### src/rtl/elevator_pkg.sv
// Shared encodings and helpers for the 4-floor elevator car controller.
// The request code, state constants and the SCAN look-ahead function live here.
package elevator_pkg;

  localparam int NUM_FLOORS = 4;
  localparam int REQ_VALID  = 2;

  localparam logic [1:0] ST_IDLE = 2'd0;
  localparam logic [1:0] ST_MOVE = 2'd1;
  localparam logic [1:0] ST_DOOR = 2'd2;

  localparam logic [1:0] FLOOR_BOTTOM = 2'd0;
  localparam logic [1:0] FLOOR_TOP    = 2'd3;

  // True when some pending floor lies strictly beyond 'floor' in direction 'dir_up'.
  function automatic logic ahead(input logic [NUM_FLOORS-1:0] mask,
                                 input logic [1:0]            floor,
                                 input logic                  dir_up);
    logic hit;
    hit = 1'b0;
    for (int i = 0; i < NUM_FLOORS; i++) begin
      if (mask[i] && (dir_up ? (i > int'(floor)) : (i < int'(floor))))
        hit = 1'b1;
    end
    return hit;
  endfunction

endpackage

### src/rtl/elevator_car_ctrl_tick_timer.sv
// Up-counter with synchronous clear and a terminal-count flag; the car
// controller shares one instance between floor travel and door hold.
module tick_timer #(
  parameter int WIDTH = 2
) (
  input  logic             clk,
  input  logic             rst,
  input  logic             clr,
  input  logic             en,
  input  logic [WIDTH-1:0] last,
  output logic             done
);

  logic [WIDTH-1:0] count_reg;

  always_ff @(posedge clk) begin
    if (rst || clr)
      count_reg <= '0;
    else if (en)
      count_reg <= count_reg + WIDTH'(1);
  end

  assign done = en && (count_reg == last);

endmodule

### src/rtl/elevator_car_ctrl.sv
// Elevator car controller: latches floor calls into a pending mask and runs
// a SCAN-style IDLE/MOVE/DOOR sequence over four floors.
module elevator_car_ctrl
  import elevator_pkg::*;
#(
  parameter int FLOOR_TICKS = 50_000_000,
  parameter int DOOR_TICKS  = 100_000_000
) (
  input  logic       clk,
  input  logic       rst,
  input  logic [2:0] n_stage,
  output logic [1:0] cur_floor,
  output logic       dir_up,
  output logic       moving,
  output logic       door_open,
  output logic       arrived,
  output logic [3:0] pending
);

  localparam int MAX_TICKS = (FLOOR_TICKS > DOOR_TICKS) ? FLOOR_TICKS : DOOR_TICKS;
  localparam int TW        = $clog2(MAX_TICKS);
  localparam logic [TW-1:0] FLOOR_LAST = TW'(FLOOR_TICKS - 1);
  localparam logic [TW-1:0] DOOR_LAST  = TW'(DOOR_TICKS - 1);

  logic [1:0]            state_reg, state_next;
  logic [1:0]            floor_reg, floor_next;
  logic                  dir_reg, dir_next, dir_pick;
  logic [NUM_FLOORS-1:0] pending_reg, pending_next;
  logic                  arrived_reg, arrived_next;
  logic                  moving_reg, door_reg;

  logic                  req_valid, here_req;
  logic [1:0]            req_floor, step_floor;
  logic [NUM_FLOORS-1:0] set_mask, clr_mask;
  logic                  timer_clr, timer_en, timer_done;
  logic [TW-1:0]         timer_last;

  assign req_valid  = n_stage[REQ_VALID];
  assign req_floor  = n_stage[1:0];
  // A call for the floor the car is standing at opens (or re-opens) the door instead of latching.
  assign here_req   = req_valid && (req_floor == floor_reg) && (state_reg != ST_MOVE);
  assign step_floor = dir_reg ? floor_reg + 2'd1 : floor_reg - 2'd1;

  generate
    for (genvar gi = 0; gi < NUM_FLOORS; gi++) begin : g_set
      assign set_mask[gi] = req_valid && !here_req && (req_floor == 2'(gi));
    end
  endgenerate

  always_comb begin
    state_next   = state_reg;
    floor_next   = floor_reg;
    dir_pick     = dir_reg;
    arrived_next = 1'b0;
    clr_mask     = '0;
    timer_clr    = 1'b0;
    case (state_reg)
      ST_IDLE: begin
        timer_clr = 1'b1;
        if (here_req) begin
          state_next   = ST_DOOR;
          arrived_next = 1'b1;
        end else if (pending_reg[floor_reg]) begin
          clr_mask[floor_reg] = 1'b1;
          state_next          = ST_DOOR;
          arrived_next        = 1'b1;
        end else if (pending_reg != '0) begin
          dir_pick   = ahead(pending_reg, floor_reg, dir_reg) ? dir_reg : ~dir_reg;
          state_next = ST_MOVE;
        end
      end
      ST_MOVE: begin
        if (timer_done) begin
          timer_clr  = 1'b1;
          floor_next = step_floor;
          if (pending_reg[step_floor]) begin
            clr_mask[step_floor] = 1'b1;
            state_next           = ST_DOOR;
            arrived_next         = 1'b1;
          end else if (pending_reg == '0) begin
            state_next = ST_IDLE;
          end else begin
            dir_pick = ahead(pending_reg, step_floor, dir_reg) ? dir_reg : ~dir_reg;
          end
        end
      end
      ST_DOOR: begin
        if (here_req) begin
          timer_clr = 1'b1;
        end else if (timer_done) begin
          timer_clr  = 1'b1;
          state_next = ST_IDLE;
        end
      end
      default: begin
        timer_clr  = 1'b1;
        state_next = ST_IDLE;
      end
    endcase
  end

  // End floors pin the direction so the car never points out of the shaft.
  assign dir_next     = (floor_next == FLOOR_TOP)    ? 1'b0 :
                        (floor_next == FLOOR_BOTTOM) ? 1'b1 : dir_pick;
  assign pending_next = (pending_reg | set_mask) & ~clr_mask;
  assign timer_en     = (state_reg == ST_MOVE) || (state_reg == ST_DOOR);
  assign timer_last   = (state_reg == ST_MOVE) ? FLOOR_LAST : DOOR_LAST;

  tick_timer #(.WIDTH(TW)) u_timer (
    .clk  (clk),
    .rst  (rst),
    .clr  (timer_clr),
    .en   (timer_en),
    .last (timer_last),
    .done (timer_done)
  );

  always_ff @(posedge clk) begin
    if (rst) begin
      state_reg   <= ST_IDLE;
      floor_reg   <= FLOOR_BOTTOM;
      dir_reg     <= 1'b1;
      pending_reg <= '0;
      arrived_reg <= 1'b0;
      moving_reg  <= 1'b0;
      door_reg    <= 1'b0;
    end else begin
      state_reg   <= state_next;
      floor_reg   <= floor_next;
      dir_reg     <= dir_next;
      pending_reg <= pending_next;
      arrived_reg <= arrived_next;
      moving_reg  <= (state_next == ST_MOVE);
      door_reg    <= (state_next == ST_DOOR);
    end
  end

  assign cur_floor = floor_reg;
  assign dir_up    = dir_reg;
  assign moving    = moving_reg;
  assign door_open = door_reg;
  assign arrived   = arrived_reg;
  assign pending   = pending_reg;

endmodule
### config.mk
export PLATFORM = ihp-sg13g2
export DESIGN_NAME = elevator_car_ctrl
export DESIGN_NICKNAME = d
export VERILOG_FILES = /design/src/rtl/elevator_pkg.sv /design/src/rtl/elevator_car_ctrl_tick_timer.sv /design/src/rtl/elevator_car_ctrl.sv
export SDC_FILE = /design/constraint.sdc
export NUM_CORES = 1
export LEC_CHECK = 0
export ABC_AREA = 1
export CAP_MARGIN = 20
export CORE_ASPECT_RATIO = 0.5
export CORE_MARGIN = 20
export CORE_UTILIZATION = 25
export DETAILED_ROUTE_END_ITERATION = 10
export DONT_BUFFER_PORTS = 1
export PLACE_DENSITY_LB_ADDON = 0.3
export SLEW_MARGIN = 20
export SYNTH_ARGS = -nofsm -noshare
export SYNTH_HDL_FRONTEND = slang
export SYNTH_SLANG_ARGS = --single-unit
### constraint.sdc
create_clock -name clk -period 1.6 [get_ports clk]
set_input_delay 0.32 -clock clk [delete_from_list [all_inputs] [get_ports clk]]
set_output_delay 0.32 -clock clk [all_outputs]
set_load 0.01 [all_outputs]
Word-level counts from Yosys, hierarchy flattened

Cells that the tools add are included.

Register bits after elaboration: 39
Bits of input ports: 5
Word-level logic and storage cells: 147
Output and inout port bits: 10

Add/sub/neg operators: 3
Equal/unequal tests: 19
Order comparisons: 16
Reductions and logical operators: 28
Bitwise operators: 4
Multiplexer cells: 69

Operators by type and width:

| cell                                                                            | number |
|---|---|
| 1-bit two-way mux                                                               | 44 |
| 4-bit inequality test (second input constant)                                   | 8 |
| 27-bit by 1-bit adder with 27-bit output (second input constant)                | 1 |
| 27-bit equality test                                                            | 1 |
| 27-bit two-way mux                                                              | 1 |
| 2-bit two-way mux                                                               | 11 |
| 1-bit logical AND                                                               | 18 |
| 4-bit two-way mux                                                               | 4 |
| 2-bit equality test (second input constant)                                     | 5 |
| 9-bit AND reduction                                                             | 1 |
| 2-bit greater-than comparator (first input constant)                            | 4 |
| 1-bit by 2-bit < comparator with 1-bit output (first input constant)            | 4 |
| 4-bit case mux with 2 select lines                                              | 1 |
| 4-bit nonzero test                                                              | 2 |
| 2-bit by 1-bit equality test with 1-bit output (second input constant)          | 3 |
| 2-bit zero test                                                                 | 3 |
| 2-bit by 3-bit < comparator with 1-bit output (second input constant)           | 2 |
| 1-bit case mux with 2 select lines                                              | 3 |
| 2-bit case mux with 3 select lines                                              | 1 |
| 4-bit AND                                                                       | 1 |
| 1-bit binary-select mux with 2-bit select                                       | 2 |
| 1-bit demux with 2-bit select                                                   | 2 |
| 2-bit by 1-bit >= comparator with 1-bit output (second input constant)          | 2 |
| 1-bit by 2-bit greater-than comparator with 1-bit output (first input constant) | 2 |
| 11 further kinds                                                                | 13 |

Longest topological paths before layout

Gate-level depths: netlist of the first run.

Word-level depth: 20
Mapped depth: 14
Mapped depth without buffers: 14

By module

A second synthesis of the first run with hierarchy kept.

Cell total of the unflattened synthesis: 360
Area total of the unflattened synthesis: 4566.7 µm²

By module, submodules not included:

| module            | area each (µm²) | cells each | instances |
|---|---|---|---|
| tick_timer        | 3013.6          | 223        | 1 |
| elevator_car_ctrl | 1553.1          | 137        | 1 |

Worst setup path before layout of the first run

Ideal clock, no wire load.

Path type: register -> register
Start: reg door_open (netlist name)
End: reg u_timer.count_reg[23]
Setup time: 0.119 ns
Stages on the path, launching flop included: 11
Data arrival time: 1.663 ns
Path slack: -0.182 ns
Buffers on the path: 0
Path through: dfrbpq_1 > xor2_1 > nand4_1 > nor3_2 > nand4_1 > nor3_2 > nand4_1 > nor3_2 > nand3_1 > nand2_1 > nor2b_2

RTL lines:

| item                 | line                               | source |
|---|---|---|
| to (signal assigned) | elevator_car_ctrl_tick_timer.sv:20 | `count_reg <= count_reg + WIDTH'(1);` |
| to (decl)            | elevator_car_ctrl_tick_timer.sv:14 | `logic [WIDTH-1:0] count_reg;` |

Worst setup path after layout of the first run

Start: reg u_timer.count_reg[1]
End: reg u_timer.count_reg[26]

Longest elaborated chain between the ends: 6
Elaborated cells between the ends (all ways): 7
Classes of those cells: add/sub (1); eq/ne (1); mux (3); reduce/logical (2)

RTL lines:

| item                               | line                                             | source |
|---|---|---|
| 27-bit equality test               | elevator_car_ctrl_tick_timer.sv:23               | `assign done = en && (count_reg == last);` |
| 1-bit logical AND                  | elevator_car_ctrl_tick_timer.sv:23               |  |
| 1-bit two-way mux                  | elevator_car_ctrl.sv:73, elevator_car_ctrl.sv:90 |  |
| 1-bit two-way mux                  | elevator_car_ctrl.sv:88                          | `if (here_req) begin` |
| 1-bit case mux with 2 select lines | elevator_car_ctrl.sv:57                          | `case (state_reg)` |
| 1-bit logical OR                   | elevator_car_ctrl_tick_timer.sv:17               | `if (rst \|\| clr)` |

Parallel ways exist; a longest one is shown, timed or not.
A chain may end at the register's enable or synchronous reset.

==> impl_results.md, run 1 <==
* Routed vias at 2058
* Reg-to-reg slack, setup at -0.04 ns
* Max-Cap Viols at 0
* Clock tree from TritonCTS: done
* Crit start category: flip-flop
* Filler cells at 1005
* Tightest Pin Transition at 0.2095 ns
* Main combinational cell family by area after synthesis: simple AND/OR/NAND/NOR gates
* Ys flop type: dfrbpq_1
* Cells after DPL at 357
* Total core area at 0.01469 mm^2
* Antenna viol nets, final at 0
* Yosys warning count at 1
* Max reg flops at 27
* Synth area leaders: dfrbpq_1, nor2_1, nor3_1
* Final period utilization at 102.7%
* Row cnt at 22
* Cell Area, Placed at 0.004425 mm^2
* Post-route cell area at 0.004932 mm^2
* Clock latency on the worst-skew pair at 0.17 ns
* Iter 0 DRT Violations at 104
* Critical R2R Launch: u_timer.count_reg[1]
* Global-route wire length before repair at 11970 um
* Unique cell type count in the Yosys netlist at 24
* Most common cell in the netlist: nor2_1
* Die width at 216.9 um
* P_leak at 0.6188 uW
* VDD IR-drop max at 5.156 mV
* RePlAce Congestion at 0.4902
* R2R cell count at 12
* Syn_area_per_cell at 13.62 um^2
* Initial antenna violation count at 0
* Post-synthesis mux area share at 0%
* Fmax at 608.5 MHz
* WL Metal3 at 3543 um
* Post-place setup slack at -0.07364 ns
* Die H at 128.4 um
* Max Fanout on Critical Path at 4
* Wire length on Metal4 at 57 um
* Area grow syn2layout at 26.13%
* Synth top area share at 46.36%
* TritonCTS Buffers at 9
* Post-synth top area cell: dfrbpq_1
* Setup_tns at -0.2171 ns
* Crit path DAT at 1.70 ns
* Xor/xnor share of the synthesized area at 1.856%
* Status: complete, but fails checks
* Clock slew at reported path FFs at 0.03 ns
* Worst setup slack after layout at -0.04327 ns
* Routed vias/inst at 5.263
* Mapped Cells at 287
* I/O Pins at 15
* Synth Cell Area at 0.003910 mm^2
* Clock Skew at 0.003136 ns
* Grt ovf at 0
* Routed length on Metal2 at 3754 um
* Initial core utilization at 26.62%
* Simple-gate area share of the yosys netlist at 37.36%
* Failing checks: setup timing
* Largest net degree at the start of global routing at 9
* Slew Limit Fails at 0
* Clk sinks at 37
* Worst Hold Endpoint: arrived
* Crit Reg-Reg Endpoint: u_timer.count_reg[26]
* Drt drc at 0
* Slew Limit Headroom at 91.65%
* Tightest Hold Check Type: primary input to flip-flop
* Worst setup EP type: flip-flop
* WS Path Type: flip-flop to flip-flop
* Max-fanout violation count at 0
* Post-synthesis sequential area ratio at 46.36%
* Placed wire-length estimate at 5706 um
* Htree depth at 3
* DR WL/cell at 18.81 um
* Pwr dens at 425.2 mW/mm^2
* Final Hold Vio Count at 0
* Synth Register Bits at 37
* Final Util at 33.57%
* NumNets Final at 395
* Clk root buf: buf_8
* Share of cells above drive strength 1 at 13.04%
* Final Non-Filler Cells at 391
* Min Tclk post-route at 1.643 ns
* PortBufs at 0
* Total GRT Usage at 3.684%
* Vias in the first global route at 2175
* Hold Path Origin: rst
* Ant diodes at 0
* Maximum clock insertion buffer count at 2
* Compound-gate portion of the synthesized area at 7.562%
* Top cells by count, synth: nor2_1, inv_1, dfrbpq_1
* Well Taps at 0
* Final wirelength at 7355 um
* CP required at 1.65 ns
* RSZ-0062 raised after global routing: true
* DR pass1 iterations at 4
* Die area at 0.02785 mm^2
* Final setup vio count at 7
* Hold depth at 1
layout by cell type, fill, tap and decap left out, types with 3 or more instances in the layout:
| cell | Yosys | final |
|---|---|---|
| nand2_1 | 24 | 22 |
| nand2_2 | 2 | 4 |
| buf_8 | 0 | 9 |
| and2_1 | 4 | 4 |
| nor3_2 | 3 | 10 |
| nor2b_1 | 8 | 7 |
| dfrbpq_1 | 37 | 35 |
| nor2b_2 | 5 | 6 |
| xnor2_1 | 3 | 3 |
| nor2_2 | 0 | 5 |
| nor2_1 | 48 | 43 |
| nand4_1 | 6 | 6 |
| buf_1 | 3 | 49 |
| buf_2 | 0 | 9 |
| inv_2 | 0 | 4 |
| a21oi_1 | 13 | 13 |
| nor4_1 | 11 | 10 |
| nor3_1 | 32 | 25 |
| o21ai_1 | 14 | 14 |
| inv_1 | 44 | 43 |
| nand3_1 | 18 | 18 |
| tiehi | 1 | 37 |
how the worst max path moves through the flow:
stage | from | end | cells after the start | slack (ns)
finish | u_timer.count_reg[1] | u_timer.count_reg[26] | 12 | -0.04
global route | state_reg[0] | u_timer.count_reg[26] | 11 | -0.17
CTS | state_reg[0] | u_timer.count_reg[26] | 11 | -0.04
detailed placement | state_reg[0] | u_timer.count_reg[22] | 12 | -0.07
global placement | state_reg[0] | u_timer.count_reg[24] | 10 | -0.02
floorplan | door_open | u_timer.count_reg[26] | 10 | -0.15
per-layer routing:
metal	GRT usage, %	vias up	part of all wire, %
Metal3	6.461	15	48
Metal5	0	-	0
Metal1	-	1153	-
Metal4	0	0	0.77
Metal2	8.536	890	51
power by group:
group	switching (uW)	internal, uW
sequential	9.49	1270
combinational	91.8	54.3
clock	250	418
cells by family (layout without fill, tap and decap cells):
group	Yosys count	in the layout
simple gates	166	166
buf+inv	47	115
flops	37	37
compound gates	31	31
xor+xnor	5	5
other cells	1	37
critical path, cell delays in order, from the launching register on:
cell and delay [ns]:
dfrbpq_1 0.19, nand2_2 0.06, nor2b_2 0.06, nand4_1 0.16, nor3_2 0.11, nand4_1 0.16, nor3_2 0.12, nand4_1 0.18
nor3_2 0.16, buf_1 0.11, nand3_1 0.09, nand2_1 0.05, nor2b_2 0.09
cell type report:
type / instances / area [um^2] / share of cell area, %
Multi-Input combinational cell: 202 / 1920 / 38.93
Inverter: 44 / 246.8 / 5.004
Tie cell: 37 / 268.5 / 5.445
Clock buffer: 9 / 212.3 / 4.305
Clock inverter: 3 / 16.33 / 0.3311
Sequential cell: 37 / 1816 / 36.83
Timing Repair Buffer: 59 / 451.8 / 9.161
metrics by stage:
step           power [uW]  hold slack (ns)
2_1_floorplan        1373           0.2583
3_3_place_gp         1411           0.3005
3_5_place_dp         1410           0.3084
4_1_cts              2108           0.2091
5_1_grt              2179           0.1995
6_report             2097           0.2120
repair_timing:
item | in CTS | in global routing
setup buffers | 13 | 11
setup endpoints to repair | 8 | 36
resized for setup | 5 | 24
pin swaps | 1 | 5
cloned | 0 | 0
hold buffers | 0 | 0
Note: power is estimated with default switching activity, not from simulation.
==> inputs of run 2 (changes only) <==
CELL_PAD_IN_SITES_DETAIL_PLACEMENT = 0   (was not set)
CELL_PAD_IN_SITES_GLOBAL_PLACEMENT = 2   (was not set)
SYNTH_HIERARCHICAL = 1   (was not set)
==> run 2 against run 1 <==
  * The run still ends with setup timing unresolved
  * Critical path depth increased by 6
  * Core utilization rose by 0.80 points
  * Synthesized cell count up 25%
  * Die area increased by 13%
  * Global-route usage rose by 0.87 points
  * First-iteration DRC count is 3.8% lower
  * Routed wire length is 39% higher
  * Cell area increased by 20%
  * Sequential share of layout area is 6.3 points lower
  * Area after synthesis increased by 17%
  * Hold slack worse by 0.0092 ns
  * Worst setup slack worse by 0.069 ns
==> impl_results.md, run 2 <==
* Status: complete, but fails checks
* Failing checks: setup timing
* Placed wire-length estimate at 8101 um
* Row cnt at 24
* P_leak at 0.7194 uW
* Tightest Pin Transition at 0.2860 ns
* DR pass1 iterations at 4
* NumNets Final at 501
* WL Metal3 at 4442 um
* Initial antenna violation count at 0
* Vias in the first global route at 2528
* Synth Register Bits at 37
* Total GRT Usage at 4.551%
* Maximum clock insertion buffer count at 2
* VDD IR-drop max at 4.492 mV
* Post-synthesis sequential area ratio at 39.69%
* Setup_tns at -0.3856 ns
* Crit path DAT at 1.77 ns
* Slowest CP cell: dfrbpq_2
* CTS hold repair buffers at 0
* Metal2 GRT Util at 11.70%
* Clock latency on the worst-skew pair at 0.18 ns
* Post-route cell area at 0.005942 mm^2
* WS Path Type: flip-flop to flip-flop
* Slew Limit Headroom at 88.60%
* Max Fanout on Critical Path at 6
* Max-fanout violation count at 0
* Synth Cell Area at 0.004567 mm^2
* RSZ-0062 raised after global routing: true
* PortBufs at 0
* Share of cells above drive strength 1 at 14.17%
* CP required at 1.66 ns
* Yosys warning count at 4
* Worst setup EP type: flip-flop
* Final setup vio count at 7
* TritonCTS Buffers at 9
* Final Non-Filler Cells at 501
* Hold Slack at 0.2029 ns
* Sw Ratio at 19.40%
* Die area at 0.03134 mm^2
* Iter 0 DRT Violations at 100
* Synth area leaders: dfrbpq_1, nand2_1, nor2_1
* Metal4 GRT Util at 0%
* Mapped Cells at 360
* Die H at 135.6 um
* Max-Cap Viols at 0
* Worst setup slack after layout at -0.1122 ns
* Die width at 231.1 um
* Clock slew at reported path FFs at 0.03 ns
* Clk sinks at 37
* Routed vias/inst at 5.046
* Routed length on Metal2 at 5691 um
* Max reg flops at 27
* Commonest non-fill, non-tap cells in the layout: tiehi, nand2_1, inv_1
* Combinational share of power at 11.3%
* Crit start category: flip-flop
* Syn_area_per_cell at 12.69 um^2
* Slew Limit Fails at 0
* Top cells by count, synth: nand2_1, inv_1, nor2_1
* Largest net degree at the start of global routing at 10
* Total core area at 0.01729 mm^2
* Cells after DPL at 468
* Crit path cell chain: inv_2 -> nor2_2 -> inv_4 -> buf_4 -> nand2b_2 -> o21ai_1 -> nand2b_1 -> nor4_2 -> nand3b_1 -> nor3_2 -> inv_2 -> nor2_2 -> xnor2_1 -> nand2_2 -> nor2b_2 -> nand2_1 -> nand2_1 -> nand3_1
* Final Hold Vio Count at 0
* Post-place setup slack at -0.1641 ns
* Tightest Hold Check Type: primary input to flip-flop
* Layer with the highest usage: Metal2
* Final wirelength at 10260 um
* Initial core utilization at 26.42%
* Seq pwr share at 56.3%
* Well Taps at 0
* Post-synth top area cell: dfrbpq_1
* Global-route track usage on Metal3 at 7.134%
* Most common cell in the netlist: nand2_1
* Switching Power at 441.8 uW
* Clock tree from TritonCTS: done
* Grt ovf at 0
* Antenna viol nets, final at 0
* DR WL/cell at 20.48 um
* CP bufs+invs at 4
* Synth top area share at 39.69%
* CP delay by family, top: simple AND/OR/NAND/NOR gates
* Global-route wire length before repair at 16030 um
* Wire length on Metal4 at 125 um
* Clk root buf: buf_8
* Area grow syn2layout at 30.12%
* Worst stage delay on the critical path at 0.19 ns
* Drt drc at 0
* Unique cell type count in the Yosys netlist at 33
* Most common cell after layout, fill and taps aside: tiehi
* Fmax at 584.0 MHz
* Ys flop type: dfrbpq_1
* Pwr dens at 383.2 mW/mm^2
* RePlAce Congestion at 0.4768
* Clock group share of total power at 32.4%
* I/O Pins at 15
* Htree depth at 3
* Min Tclk post-route at 1.712 ns
* Routed vias at 2528
* Cell Area, Placed at 0.005403 mm^2
* Ant diodes at 0
* Cell-internal power at 1834 uW
* Final period utilization at 107.0%
* Clock Skew at 0.003274 ns
-- run 2: routing by layer --
metal   vias up  part of all wire, %
Metal1     1415                    -
Metal2     1089                   55
Metal3       24                   43
Metal4        0                  1.2
Metal5        -                    0
-- run 2: repair_timing --
item / 4_1_cts / 5_1_grt
resized for setup: 6 / 25
setup endpoints to repair: 35 / 36
pin swaps: 5 / 11
setup buffers: 3 / 15
-- run 2: power groups by stage --
stage               Sequential, uW  Clock (uW)  Combinational, uW
finish                        1280         737                258
global route                  1280         802                290
CTS                           1280         760                224
detailed placement            1290           0                212
global placement              1290           0                214
floorplan                     1290           0                132
-- run 2: final cells by class --
type / count / area, um^2
Fill cell: 1199 / 11350
Inverter: 60 / 342.9
Clock buffer: 13 / 241.3
Clock inverter: 3 / 16.33
Timing Repair Buffer: 63 / 587.9
Tie cell: 69 / 500.8
Multi-Input combinational cell: 256 / 2437
Sequential cell: 37 / 1816
-- run 2: path summary, 6_finish.rpt --
check                        from                   end  slack [ns]  cells past startpoint
max                  state_reg[0]                dir_up       -0.11                     18
max reg2reg          state_reg[0]                dir_up       -0.11                     18
min                           rst          cur_floor[1]        0.20                      1
min reg2reg  u_timer/count_reg[6]  u_timer/count_reg[6]        0.31                      2
-- run 2: metrics by stage --
step / power, uW / utilization, %
after floorplan: 1423 / -
after global placement: 1507 / 31.26
after detailed placement: 1505 / 31.26
after CTS: 2267 / 33.06
after global routing: 2374 / 34.37
final: 2277 / 34.37
-- run 2: cell families (layout without fill, tap and decap cells) --
logic type / Yosys count / count (layout) / synth area share (%)
DFF: 37 / 37 / 39.69
xor gates and xnor gates: 10 / 10 / 3.178
AOI/OAI and AO/OA: 50 / 50 / 11.04
and+or+nand+nor: 196 / 196 / 37.15
buffers and inverters: 64 / 139 / 8.463
other: 3 / 69 / 0.4768
